[config.mk]
export PLATFORM = asap7
export DESIGN_NAME = branch_resolve_queue_flat
export DESIGN_NICKNAME = d
export VERILOG_FILES = /design/src/rtl/branch_resolve_queue_if.sv /design/src/rtl/branch_resolve_queue.sv /design/src/flat_wrapper.sv
export SDC_FILE = /design/constraint.sdc
export NUM_CORES = 1
export LEC_CHECK = 0
export ABC_AREA = 1
export BUFFER_PORTS_ARGS = -buffer_cell BUFx2_ASAP7_75t_R
export CAP_MARGIN = 5
export CORE_ASPECT_RATIO = 1.1
export CORE_UTILIZATION = 30
export CORNER = BC
export DETAILED_ROUTE_END_ITERATION = 8
export GPL_TIMING_DRIVEN = 1
export PLACE_DENSITY = 0.5
export RECOVER_POWER = 100
export SYNTH_ARGS = -nofsm -noshare
export SYNTH_HDL_FRONTEND = slang
export SYNTH_SLANG_ARGS = --single-unit
[constraint.sdc]
# times in ps, capacitances in fF
create_clock -name clk -period 299 [get_ports clk]
set_clock_uncertainty 20 [all_clocks]
set_input_delay 59.8 -clock clk [delete_from_list [all_inputs] [get_ports clk]]
set_output_delay 59.8 -clock clk [all_outputs]
set_load 5 [all_outputs]
[src/rtl/branch_resolve_queue_if.sv]
// Bundle of fetch, predictor and execute signals around the branch resolve queue.
// The block owns the slave view; fetch/execute/predictor logic owns the master view.
interface branch_resolve_queue_if #(
  parameter int DEPTH = 8,
  parameter int PTR_W = 3,
  parameter int CNT_W = 16
);
  // Handshake: a fetch is accepted on a rising edge where fetch_valid & fetch_ready;
  // fetch_ready never depends on fetch_valid. All strobes are one-cycle registered pulses.
  logic             fetch_valid;
  logic             fetch_ready;
  logic             request;
  logic             prediction;
  logic             pred_valid;
  logic             pred_taken;
  logic             resolve_valid;
  logic             resolve_taken;
  logic             result;
  logic             taken;
  logic             mispredict;
  logic [PTR_W:0]   occupancy;
  logic [CNT_W-1:0] branch_cnt;
  logic [CNT_W-1:0] mispred_cnt;
  logic             underflow_err;

  modport master (
    output fetch_valid, prediction, resolve_valid, resolve_taken,
    input  fetch_ready, request, pred_valid, pred_taken, result, taken,
           mispredict, occupancy, branch_cnt, mispred_cnt, underflow_err
  );

  modport slave (
    input  fetch_valid, prediction, resolve_valid, resolve_taken,
    output fetch_ready, request, pred_valid, pred_taken, result, taken,
           mispredict, occupancy, branch_cnt, mispred_cnt, underflow_err
  );
endinterface

[src/rtl/branch_resolve_queue.sv]
// In-order queue of branch predictions between fetch/execute and a 2-bit predictor,
// with mispredict flush and saturating branch/mispredict statistics.
module branch_resolve_queue #(
  parameter int DEPTH = 8,
  parameter int PTR_W = 3,
  parameter int CNT_W = 16
) (
  input  logic                  clk,
  input  logic                  rst,
  branch_resolve_queue_if.slave bus
);
  localparam logic [PTR_W:0]   DEPTH_C = (PTR_W+1)'(DEPTH);
  localparam logic [CNT_W-1:0] CNT_MAX = '1;

  logic [DEPTH-1:0] q;
  logic [PTR_W-1:0] head;
  logic [PTR_W-1:0] tail;
  logic [PTR_W:0]   count;
  logic             inflight;
  logic             accept;
  logic             pop;
  logic             mis;
  logic             push;
  logic             under;

  // The in-flight lookup reserves a slot so its capture can never overflow the queue.
  assign bus.occupancy   = count + {{PTR_W{1'b0}}, inflight};
  assign bus.fetch_ready = (bus.occupancy < DEPTH_C) & ~bus.mispredict;
  assign bus.request     = inflight;

  assign accept = bus.fetch_valid & bus.fetch_ready;
  assign pop    = bus.resolve_valid & (count != '0);
  assign under  = bus.resolve_valid & (count == '0);
  assign mis    = pop & (q[head] != bus.resolve_taken);
  // A mispredict squashes the in-flight capture and any fetch accepted on the same edge.
  assign push   = inflight & ~mis;

  always_ff @(posedge clk or posedge rst) begin
    if (rst) begin
      q               <= '0;
      head            <= '0;
      tail            <= '0;
      count           <= '0;
      inflight        <= 1'b0;
      bus.pred_valid  <= 1'b0;
      bus.pred_taken  <= 1'b0;
      bus.result      <= 1'b0;
      bus.taken       <= 1'b0;
      bus.mispredict  <= 1'b0;
      bus.branch_cnt  <= '0;
      bus.mispred_cnt <= '0;
      bus.underflow_err <= 1'b0;
    end else begin
      inflight       <= accept & ~mis;
      bus.pred_valid <= push;
      bus.pred_taken <= push & bus.prediction;
      bus.result     <= pop;
      bus.taken      <= pop & bus.resolve_taken;
      bus.mispredict <= mis;

      if (push) q[tail] <= bus.prediction;

      if (mis) begin
        head  <= head + 1'b1;
        tail  <= head + 1'b1;
        count <= '0;
      end else begin
        if (pop)  head <= head + 1'b1;
        if (push) tail <= tail + 1'b1;
        case ({push, pop})
          2'b10:   count <= count + 1'b1;
          2'b01:   count <= count - 1'b1;
          default: count <= count;
        endcase
      end

      if (pop && bus.branch_cnt != CNT_MAX)  bus.branch_cnt  <= bus.branch_cnt + 1'b1;
      if (mis && bus.mispred_cnt != CNT_MAX) bus.mispred_cnt <= bus.mispred_cnt + 1'b1;
      if (under) bus.underflow_err <= 1'b1;
    end
  end
endmodule

[src/flat_wrapper.sv]
// flat-port wrapper written by rule: the top's interface ports become plain ports
module branch_resolve_queue_flat 
#(
  parameter int DEPTH = 8,
  parameter int PTR_W = 3,
  parameter int CNT_W = 16
)
  (clk, rst, bus_fetch_valid, bus_prediction, bus_resolve_valid, bus_resolve_taken, bus_fetch_ready, bus_request, bus_pred_valid, bus_pred_taken, bus_result, bus_taken, bus_mispredict, bus_occupancy, bus_branch_cnt, bus_mispred_cnt, bus_underflow_err);
  branch_resolve_queue_if #(.DEPTH(DEPTH), .PTR_W(PTR_W), .CNT_W(CNT_W)) bus_i ();
  input  logic clk;
  input  logic rst;
  input wire logic [$bits(bus_i.fetch_valid)-1:0] bus_fetch_valid;
  input wire logic [$bits(bus_i.prediction)-1:0] bus_prediction;
  input wire logic [$bits(bus_i.resolve_valid)-1:0] bus_resolve_valid;
  input wire logic [$bits(bus_i.resolve_taken)-1:0] bus_resolve_taken;
  output wire logic [$bits(bus_i.fetch_ready)-1:0] bus_fetch_ready;
  output wire logic [$bits(bus_i.request)-1:0] bus_request;
  output wire logic [$bits(bus_i.pred_valid)-1:0] bus_pred_valid;
  output wire logic [$bits(bus_i.pred_taken)-1:0] bus_pred_taken;
  output wire logic [$bits(bus_i.result)-1:0] bus_result;
  output wire logic [$bits(bus_i.taken)-1:0] bus_taken;
  output wire logic [$bits(bus_i.mispredict)-1:0] bus_mispredict;
  output wire logic [$bits(bus_i.occupancy)-1:0] bus_occupancy;
  output wire logic [$bits(bus_i.branch_cnt)-1:0] bus_branch_cnt;
  output wire logic [$bits(bus_i.mispred_cnt)-1:0] bus_mispred_cnt;
  output wire logic [$bits(bus_i.underflow_err)-1:0] bus_underflow_err;
  assign bus_i.fetch_valid = bus_fetch_valid;
  assign bus_i.prediction = bus_prediction;
  assign bus_i.resolve_valid = bus_resolve_valid;
  assign bus_i.resolve_taken = bus_resolve_taken;
  assign bus_fetch_ready = bus_i.fetch_ready;
  assign bus_request = bus_i.request;
  assign bus_pred_valid = bus_i.pred_valid;
  assign bus_pred_taken = bus_i.pred_taken;
  assign bus_result = bus_i.result;
  assign bus_taken = bus_i.taken;
  assign bus_mispredict = bus_i.mispredict;
  assign bus_occupancy = bus_i.occupancy;
  assign bus_branch_cnt = bus_i.branch_cnt;
  assign bus_mispred_cnt = bus_i.mispred_cnt;
  assign bus_underflow_err = bus_i.underflow_err;
  branch_resolve_queue #(.DEPTH(DEPTH), .PTR_W(PTR_W), .CNT_W(CNT_W)) u_core (.clk(clk), .rst(rst), .bus(bus_i));
endmodule
### Word level (Yosys, flattened, before mapping)

Cells that the tools add are included.

| operators by class | value |
|---|---|
| $add $sub $neg | 7 |
| magnitude comparators | 4 |
| equality and inequality tests | 5 |
| mux-type cells | 11 |
| bitwise gates (word level) | 11 |
| reduce and logical (&&, ||, !) cells | 8 |

Operator list:

| cell | number |
|---|---|
| $add 16x1->16 const B | 2 |
| $ne 16x16->1 const B | 2 |
| $mux 3 | 4 |
| $and 1x1->1 | 9 |
| $bwmux 8 | 1 |
| $lt 3x4->1 const B | 2 |
| $pmux 4 s2 | 1 |
| $add 3x1->3 const B | 2 |
| $add 4x1->4 | 1 |
| $add 4x1->4 const B | 1 |
| $logic_not 4->1 | 1 |
| $lt 4x4->1 const B | 1 |
| $mux 4 | 1 |
| $reduce_bool 2->1 | 2 |
| $reduce_bool 4->1 | 1 |
| $sub 4x1->4 const B | 1 |
| $bmux 1 s3 | 1 |
| $demux 1 s3 | 1 |
| $ge 3x1->1 const B | 1 |
| $logic_and 1x1->1 | 3 |
| $reduce_bool 3->1 | 1 |
| $eq 2x1->1 const B | 1 |
| $eq 2x2->1 const B | 1 |
| $mux 1 | 2 |
| other kinds (2) | 3 |

| storage, ports and cells | value |
|---|---|
| bits in registers | 57 |
| bits of input ports | 6 |
| output and inout port bits | 44 |
| word-level logic and storage cells | 59 |

### Depth between registers and ports, before layout

Gate-level depths: netlist (run 1).

| logic depth | value |
|---|---|
| word-level depth | 9 |
| gate-level depth with buffers | 12 |
| gate-level depth less buffers | 12 |

### Least setup slack after synthesis (run 1)

OpenSTA, ideal clock, no wires.

| path | value |
|---|---|
| path type | reg-to-reg |
| start point | register, netlist name u_core.bus.branch_cnt[3] |
| end point | register, netlist name u_core.bus.branch_cnt[0] |
| library setup time | 14.7 ps |
| arrival | 249.7 ps |
| data required time | 264.3 ps |
| slack | 14.6 ps |
| cell stages (with the launch flop) | 10 |
| path buffers | 1 |
| period minus slack after synthesis | 284.4 ps |
| cells stage by stage | DFFASRHQNx1 > INVx1 > AND3x1 > AND2x2 > NAND2x1 > NOR2x1 > AND3x1 > AOI21x1 > BUFx3 > XOR2x2 |

| on the way | value |
|---|---|
| cells in the longest elaborated chain, start to end | 2 |

RTL lines:

| what | line | RTL |
|---|---|---|
| $ne 16x16->1 | branch_resolve_queue.sv:77 | `if (pop && bus.branch_cnt != CNT_MAX) bus.branch_cnt <= bus.branch_cnt + 1'b1;` |
| $logic_and 1x1->1 | branch_resolve_queue.sv:77 |  |

No other way between the ends.
A chain may end at the register's enable or synchronous reset.

### Final worst setup path (run 1)

| path | value |
|---|---|
| start point | register u_core.head[0] |
| end point | register u_core.count[2] |

| on the way | value |
|---|---|
| cells in the longest elaborated chain, start to end | 9 |
| elaborated cells between the ends (all ways) | 11 |
| classes of those cells | 3 x eq/ne; 4 x mux; 3 x bitwise; 1 x reduce/logical |

RTL lines:

| what | line | RTL |
|---|---|---|
| start, declared | branch_resolve_queue.sv:16 | `logic [PTR_W-1:0] head;` |
| start signal, assigned | branch_resolve_queue.sv:64 | `head <= head + 1'b1;` |
| start signal, assigned | branch_resolve_queue.sv:68 | `if (pop) head <= head + 1'b1;` |
| $bmux 1 s3 (*) | branch_resolve_queue.sv:34 | `assign mis = pop & (q[head] != bus.resolve_taken);` |
| $mux 1 (implied by the code) (*) | branch_resolve_queue.sv:34 |  |
| $ne 1x1->1 (*) | branch_resolve_queue.sv:34 |  |
| $and 1x1->1 (*) | branch_resolve_queue.sv:34 |  |
| $not 1->1 | branch_resolve_queue.sv:36 | `assign push = inflight & ~mis;` |
| $and 1x1->1 | branch_resolve_queue.sv:36 |  |
| $eq 2x1->1 / $eq 2x2->1 (equally long branches) | branch_resolve_queue.sv:70 | `case ({push, pop})` |
| $pmux 4 s2 | branch_resolve_queue.sv:70 |  |
| $mux 4 | branch_resolve_queue.sv:63 | `if (mis) begin` |
| end signal, assigned | branch_resolve_queue.sv:71 | `2'b10: count <= count + 1'b1;` |
| end signal, assigned | branch_resolve_queue.sv:72 | `2'b01: count <= count - 1'b1;` |
| end signal, assigned | branch_resolve_queue.sv:73 | `default: count <= count;` |
| end, declared | branch_resolve_queue.sv:18 | `logic [PTR_W:0] count;` |

Every way passes the cells marked *; elsewhere a longest branch is shown, timed or not. The select of a mux whose other input is x is not followed.

==> impl_metrics.toml, run 1 <==
[clock_tree]
htreeDepth = 3
clk_latency_ps = 46
clkSlewWorstSetupHoldPaths_ps = 15
cts_resized = 0
cts_buffers = 9
cts_setup_buffers = 0
clockBufferDepth = 2
clockRootBuffer = "BUFx4"
cts_tree = "done"
clock-sinks = 57

[grt]
grt_use_m4_pct = 1.73
track_usage_pct = 5.29
m2_usage_pct = 11.1
m3_usage_pct = 10.4
grt_pass1_wl_um = 1500
top_usage_layer = "M2"
grt_max_degree = 35
grt_pass1_vias = 3206
gr-total-overflow = 0

[detailed_routing]
drtIter0Drc = 47
ant_nets = 0
vias_per_cell = 5.64
routed_wirelength_um = 913
wl_m4_um = 61
dr.pass1.iters = 3
wl_per_cell_um = 1.56
m3_length_um = 447
wl_m2_um = 362
route.detailed.drc = 0
vias = 3298

[die]
start_util_pct = 30.8
ios = 50
rows = 49
die_area_um2 = 221
die_w_um = 14.3
coreArea_um2 = 161
die_h_um = 15.5

[synthesis]
synthesis.area_um2 = 49.7
synth-seq-cells = 57
synth_warnings = 1
synth-async-reset-ratio_pct = 100
yosysSeqAreaShare_pct = 43.5
syn_inst = 360
synth_top_flop_cell = "DFFASRHQNx1"
ys_types = 31
avgSynthCellArea_um2 = 0.138

[sta]
clock.fmax_mhz = 3500
drv_slew = 0
relSlewSlack_pct = 53.5
finalSetupViolations = 0
hold_viol_final = 0
period_needed_ps = 286
grt_setup_unrepaired = "no"
setup_ws_ps = 13.2
fin_tns_setup_ps = 0
fin_crit_sh_pct = 95.6
tightest_slew_ps = 149

[final_layout]
fill_cells = 839
fin_util_pct = 37.7
final_area_um2 = 60.9
final_common_cell = "INVx1"
antennaDiodeCount = 0
fin_nets = 490
drive_above_1_share_pct = 26.1
syn_to_final_growth_pct = 22.5
final_cell_mix = "66 x INVx1, 58 x BUFx2, 57 x DFFASRHQNx1, 57 x TIEHIx1, 50 x NAND2x1"

[setup_path]
crit_chain = "BUFx3, NAND2x1, AOI21x1, OAI21x1, NAND2x1, AOI21x1, AOI21x1, FAx1, XNOR2x2, NAND2x1, OA21x2, AO32x1"
critPathSlowestCell = "DFFASRHQNx1"
required_ps = 311
crit_fanout = 10
arrival_ps = 298
startpoint_type = "register"
endpoint_kind = "register"
critical_path_class = "reg2reg"
worst_path_largest_cell_delay_ps = 44

[worst_hold_path]
worstHoldPathType = "in2reg"

[place]
placed_cell_area_um2 = 59.1
portBuffers = 49
gp_congestion = 0.512
post-place-ws_ps = 17.5
hpwlAfterDp_um = 704

[power_and_ir_drop]
peakVddDrop_mv = 4.07
p_total_mw = 1.68
power.density_nw_per_um2 = 27500
power_leakage_nw = 30.8

[flow_run]
maxCapViolCount = 0

[run_status]
status = "finished clean"
==> timing repair <==
item                                    in CTS  in global routing
endpoints found under the setup margin       0                  0
hold buffers                                 0                  1
hold endpoints to repair                     0                  1
==> Yosys cell counts (3+ instances only) <==
cell type / instances / area share [%]
INVx1: 61 / 5.4
NAND2x1: 50 / 8.8
DFFASRHQNx1: 57 / 43
AND2x2: 5 / 0.88
BUFx2: 3 / 0.44
OR4x1: 6 / 1.2
AND3x1: 17 / 3.0
AO21x1: 25 / 4.4
NOR2x1: 42 / 7.4
AOI21x1: 14 / 3.3
XOR2x2: 33 / 11
OA21x2: 3 / 0.62
OAI21x1: 15 / 3.5
INVx2: 6 / 0.70
==> path summary, 6_finish.rpt <==
kind | depth (start not counted) | slack (ps) | start | endpoint
setup / recovery | 12 | 13 | u_core.head[0] | u_core.count[2]
hold / removal | 3 | 7 | bus_resolve_valid | u_core.bus.underflow_err
setup reg to reg | 12 | 13 | u_core.head[0] | u_core.count[2]
hold reg to reg | 1 | 17 | u_core.bus.underflow_err | u_core.bus.underflow_err
max in group asynchronous | 3 | 127 | rst | u_core.q[3]
min in group asynchronous | 2 | 29 | rst | u_core.bus.branch_cnt[4]
==> cells by family (layout without fill, tap and decap cells) <==
| group | Yosys count | after routing | share of synthesized area (%) |
|---|---|---|---|
| fa+ha+maj | 1 | 1 | 0.411 |
| buf+inv | 74 | 145 | 7.51 |
| xor+xnor | 35 | 35 | 11.3 |
| compound gates | 62 | 62 | 13.2 |
| flops | 57 | 57 | 43.5 |
| simple gates | 130 | 130 | 24.0 |
| other cells | 1 | 57 | 0.0880 |
==> routing by layer <==
| metal | vias to the layer above | part of all wire (%) |
|---|---|---|
| M6 | 0 | 0 |
| M1 | 1299 | - |
| M7 | - | 0 |
| M3 | 141 | 49 |
| M5 | 0 | 4.5 |
| M4 | 43 | 6.7 |
| M2 | 1815 | 40 |
==> through the flow <==
stage / hold slack (ps) / cells
floorplan: 15.8 / 416
global placement: 17.5 / 569
detailed placement: 17.6 / 569
CTS: 0.190 / 584
global route: 5.99 / 585
finish: 7.46 / 585
==> area by class of cell <==
class | count | area, um^2 | area share [%]
Tie cell | 57 | 2.49 | 4.10
Timing Repair Buffer | 63 | 4.72 | 7.76
Sequential cell | 57 | 21.6 | 35.5
Clock inverter | 1 | 0.0729 | 0.120
Tap cell | 98 | 2.86 | 4.69
Multi-Input combinational cell | 228 | 24.3 | 40.0
Clock buffer | 14 | 1.85 | 3.04
Inverter | 67 | 2.95 | 4.84
==> where the power goes <==
group	internal (mW)	switching, mW
combinational	0.397	0.548
clock	0.155	0.107
sequential	0.384	0.0839
total	0.937	0.739
==> flip-flops by register name, indices dropped and copies added (netlist names) <==
signal,flops
u_core.bus.branch_cnt,16
u_core.bus.mispred_cnt,16
u_core.bus.mispredict,1
u_core.bus.pred_taken,1
u_core.bus.pred_valid,1
u_core.bus.request,1
u_core.bus.result,1
u_core.bus.taken,1
u_core.bus.underflow_err,1
u_core.count,4
u_core.head,3
u_core.q,8
u_core.tail,3
==> critical path, delay by kind of cell, from the launching register on <==
kind	cells	cell delay [ps]
compound gates	6	94
flops	1	44
simple gates	3	36
xor+xnor	1	30
buf+inv	1	26
fa+ha+maj	1	20
Power figures use the tool's default switching activity.
==> run 2, diff against run 1 <==
- BUFFER_PORTS_ARGS: -buffer_cell BUFx2_ASAP7_75t_R -> default
- CORE_ASPECT_RATIO: 1.1 -> 1.4
- DONT_BUFFER_PORTS: default -> 1
- PLACE_DENSITY: 0.5 -> 0.47
==> impl_metrics.toml, run 2 (synthesis gave the netlist of run 1 again) <==
[die]
coreArea_um2 = 163
start_util_pct = 30.4
rows = 56
die_h_um = 17.2
die_w_um = 12.9
ios = 50
die_area_um2 = 222

[detailed_routing]
vias_per_cell = 5.51
routed_wirelength_um = 957
ant_nets = 0
dr.pass1.iters = 3
wl_per_cell_um = 1.69
drtIter0Drc = 48
vias = 3122
route.detailed.drc = 0

[grt]
gr-total-overflow = 0
grt_pass1_vias = 3140
grt_max_degree = 58
track_usage_pct = 5.44
grt_pass1_wl_um = 1530

[place]
portBuffers = 0
placed_cell_area_um2 = 56.8
gp_congestion = 0.523
hpwlAfterDp_um = 728

[worst_hold_path]
min_path_cells = 2
worstHoldPathType = "in2reg"

[setup_path]
critPathCapture = "u_core.count[2]"
startpoint_type = "register"
rr_endpoint = "u_core.count[2]"
critical_path_class = "reg2reg"
endpoint_kind = "register"
arrival_ps = 302
reg2reg_depth = 12
required_ps = 311
r2r-start = "u_core.head[0]"
ff2ff_setup_slack_ps = 9
crit_chain = "BUFx4f, NAND2x1, AOI21x1, OAI21x1, NAND2x1, AOI21x1, AOI21x1, FAx1, XNOR2x2, NAND2x1, OA21x2, AO32x1"
worst_path_largest_cell_delay_ps = 45
crit_fanout = 10
cp-startpoint = "u_core.head[0]"
critPathSlowestCell = "DFFASRHQNx1"

[run_status]
status = "finished clean"

[clock_tree]
cts_tree = "done"
clkSlewWorstSetupHoldPaths_ps = 14
cts_buffers = 9
clock-sinks = 57
clockBufferDepth = 2
clockRootBuffer = "BUFx4"
htreeDepth = 3
clk_latency_ps = 46

[final_layout]
antennaDiodeCount = 0
fin_nets = 457
final_common_cell = "INVx1"
final_area_um2 = 59.0
syn_to_final_growth_pct = 18.7
drive_above_1_share_pct = 22.0
final_cell_mix = "61 x INVx1, 57 x DFFASRHQNx1, 57 x TIEHIx1"
reg_top3 = "u_core.bus.branch_cnt x16, u_core.bus.mispred_cnt x16, u_core.q x8"

[sta]
clock.fmax_mhz = 3450
fin_tns_setup_ps = 0
drv_slew = 0
period_needed_ps = 290
grt_setup_unrepaired = "no"
finalSetupViolations = 0
relSlewSlack_pct = 40.3
fin_crit_sh_pct = 96.9
hold_viol_final = 0
tightest_slew_ps = 191

[power_and_ir_drop]
power.density_nw_per_um2 = 27700
power_leakage_nw = 29.1
swShare_pct = 45.1
clock_power_share_pct = 15.7
cell_internal_pwr_mw = 0.899
seq_power_share_pct = 28.8
p_comb_share_pct = 55.5
switchingPower_mw = 0.737
peakVddDrop_mv = 9.61

[flow_run]
maxCapViolCount = 0
==> run 2: cell types whose count changed in the layout (fill, tap and decap cells not counted) <==
cell / before / now
BUFx2: 58 / 24
INVx1: 66 / 61
INVx2: 1 / 6
BUFx3: 4 / 6
BUFx4f: 0 / 1
BUFx8: 4 / 3
==> run 2: through the flow <==
stage	setup WS (ps)	utilization, %	power [mW]	hold slack (ps)	instances
2_1_floorplan	14.6	-	1.27	15.8	416
3_3_place_gp	13.7	34.8	1.39	17.6	544
3_5_place_dp	10.5	34.8	1.39	17.7	544
4_1_cts	5.69	36.0	1.65	0.722	562
5_1_grt	0.456	36.1	1.70	2.37	567
6_report	9.33	36.1	1.64	3.32	567
==> run 2: per-layer routing <==
layer	GRT usage [%]	routed length, um	vias to the layer above
M1	-	-	1234
M2	10.5	337	1747
M3	11.9	524	100
M4	2.04	62	41
M5	1.97	31	0
M6	0	0	0
M7	0	0	-
==> run 2: repair_timing <==
| item | 4_1_cts | 5_1_grt |
|---|---|---|
| gates resized for setup | 0 | 1 |
| setup buffers | 0 | 4 |
| hold buffers | 2 | 1 |
| setup endpoints to repair | 0 | 2 |
| endpoints found under the hold margin | 2 | 1 |
==> run 2: worst min-delay path by stage <==
stage | slack [ps] | end | from
after floorplan | 16 | u_core.bus.underflow_err | u_core.bus.underflow_err
after global placement | 18 | u_core.bus.underflow_err | u_core.bus.underflow_err
after detailed placement | 18 | u_core.bus.underflow_err | u_core.bus.underflow_err
after CTS | 0.7 | u_core.bus.request | bus_fetch_valid
after global routing | 2 | u_core.bus.taken | bus_resolve_taken
final | 3 | u_core.bus.taken | bus_resolve_taken
==> run 2: critical path, delay by kind of cell, from the launching register on <==
family	cells	cell delay (ps)
AOI/OAI and AO/OA	6	98
xor gates and xnor gates	1	30
adders and majority gates	1	23
buffers and inverters	1	23
DFF	1	45
and+or+nand+nor	3	34
==> run 2: cell type report <==
type / instances / area [um^2]
multi-input combinational: 228 / 24.3
inverter: 67 / 3.02
clock inverter: 1 / 0.0729
clock buffer: 15 / 1.82
timing repair buffer: 30 / 2.39
tap: 112 / 3.27
fill: 862 / 104
sequential: 57 / 21.6
tie: 57 / 2.49
==> run 2: power groups by stage <==
stage | clock, mW | combinational [mW] | sequential [mW]
after CTS | 0.262 | 0.918 | 0.474
after detailed placement | 0 | 0.915 | 0.480
after global placement | 0 | 0.911 | 0.479
after floorplan | 0 | 0.809 | 0.466
after global routing | 0.270 | 0.954 | 0.478
final | 0.256 | 0.908 | 0.472
==> run 3, diff against run 2 <==
- CELL_PAD_IN_SITES_DETAIL_PLACEMENT: default -> 0
- CELL_PAD_IN_SITES_GLOBAL_PLACEMENT: default -> 1
- PLACE_DENSITY: 0.47 -> 0.55
- REMOVE_ABC_BUFFERS: default -> 1
==> impl_metrics.toml, run 3 (synthesis gave the netlist of run 1 again) <==
[sta]
grt_setup_unrepaired = "no"
fin_crit_sh_pct = 96.1
setup_ws_ps = 11.5
drv_slew = 0
whs_ps = 2.59
hold_viol_final = 0
clock.fmax_mhz = 3480
period_needed_ps = 287
finalSetupViolations = 0
relSlewSlack_pct = 41.1
tightest_slew_ps = 188

[place]
portBuffers = 0
hpwlAfterDp_um = 745
post-place-ws_ps = 9.23
gp_congestion = 0.511

[die]
die_w_um = 12.9
die_area_um2 = 222
rows = 56
die_h_um = 17.2
coreArea_um2 = 163
start_util_pct = 30.4
ios = 50

[grt]
grt_pass1_wl_um = 1530
track_usage_pct = 5.55
grt_pass1_vias = 3043
gr-total-overflow = 0
grt_max_degree = 58

[setup_path]
required_ps = 311
arrival_ps = 300
endpoint_kind = "register"
ff2ff_setup_slack_ps = 12
startpoint_type = "register"
critical_path_class = "reg2reg"
reg2reg_depth = 12
crit_fanout = 10
r2r-start = "u_core.head[0]"
cp-startpoint = "u_core.head[0]"

[clock_tree]
htreeDepth = 3
clk_latency_ps = 46
cts_buffers = 9
clkSlewWorstSetupHoldPaths_ps = 15
cts_tree = "done"
clockRootBuffer = "BUFx4"
cts_resized = 0
clock-sinks = 57
clockBufferDepth = 2

[final_layout]
fill_cells = 848
fin_nets = 450
final_common_cell = "INVx1"
antennaDiodeCount = 0
syn_to_final_growth_pct = 17.0
drive_above_1_share_pct = 20.3
reg_top3 = "u_core.bus.branch_cnt x16, u_core.bus.mispred_cnt x16, u_core.q x8"
final_cell_mix = "63 x INVx1, 57 x DFFASRHQNx1, 57 x TIEHIx1"

[detailed_routing]
vias = 3123
routed_wirelength_um = 963
vias_per_cell = 5.58
drtIter0Drc = 44
wl_per_cell_um = 1.72
dr.pass1.iters = 2
ant_nets = 0
route.detailed.drc = 0

[power_and_ir_drop]
peakVddDrop_mv = 8.41
power.density_nw_per_um2 = 27400
p_total_mw = 1.60
power_leakage_nw = 28.2

[worst_hold_path]
worstHoldPathType = "in2reg"
min_path_cells = 2
worstHoldStart = "bus_resolve_taken"

[run_status]
status = "finished clean"

[flow_run]
maxCapViolCount = 0
-- run 3: through the flow --
| step | cells | TNS (ps) | instance area (um^2) | utilization [%] |
|---|---|---|---|---|
| 2_1_floorplan | 409 | -300 | 51.4 | - |
| 3_3_place_gp | 541 | 0 | 56.5 | 34.6 |
| 3_5_place_dp | 541 | 0 | 56.5 | 34.6 |
| 4_1_cts | 559 | 0 | 58.3 | 35.7 |
| 5_1_grt | 560 | 0 | 58.2 | 35.6 |
| 6_report | 560 | 0 | 58.2 | 35.6 |
-- run 3: what timing repair did --
item / CTS / global route
endpoints found under the hold margin: 2 / 0
setup buffers: 0 / 1
setup endpoints to repair: 0 / 1
hold buffers: 2 / 0
-- run 3: layout make-up --
class,instances,area [um^2],area share (%)
multi-input cells,228,24.3,41.8
clock buffers,12,1.40,2.41
well taps,112,3.27,5.61
tie cells,57,2.49,4.29
flip-flops and latches,57,21.6,37.1
repair buffers,23,1.79,3.08
inverters,67,2.99,5.14
clock inverters,4,0.306,0.526
-- run 3: layer usage --
layer | part of all wire (%) | up-vias | global-route usage, % | wire length (um)
M7 | 0 | - | 0 | 0
M6 | 0 | 0 | 0 | 0
M5 | 4.2 | 0 | 2.03 | 40
M4 | 7.1 | 41 | 2.58 | 68
M3 | 54 | 103 | 12.1 | 518
M2 | 35 | 1759 | 10.3 | 336
M1 | - | 1220 | - | -
-- run 3: power by group --
group | leakage (nW) | internal [mW] | switching, mW
clock network | 1.32 | 0.120 | 0.115
registers | 6.46 | 0.384 | 0.0856
logic | 20.4 | 0.355 | 0.536
total | 28.2 | 0.859 | 0.736
-- run 3: final timing paths --
check                                            end
max                                  u_core.count[2]
min                                 u_core.bus.taken
max reg2reg                          u_core.count[2]
min reg2reg                 u_core.bus.underflow_err
max in group asynchronous           u_core.bus.taken
min in group asynchronous  u_core.bus.mispred_cnt[6]
-- run 3: worst max-delay path, cell delays in order (launching register included) --
cell	delay, ps
DFFASRHQNx1	43
BUFx3	26
NAND2x1	15
AOI21x1	14
OAI21x1	13
NAND2x1	11
AOI21x1	19
AOI21x1	17
FAx1	21
XNOR2x2	30
NAND2x1	10
OA21x2	16
AO32x1	17
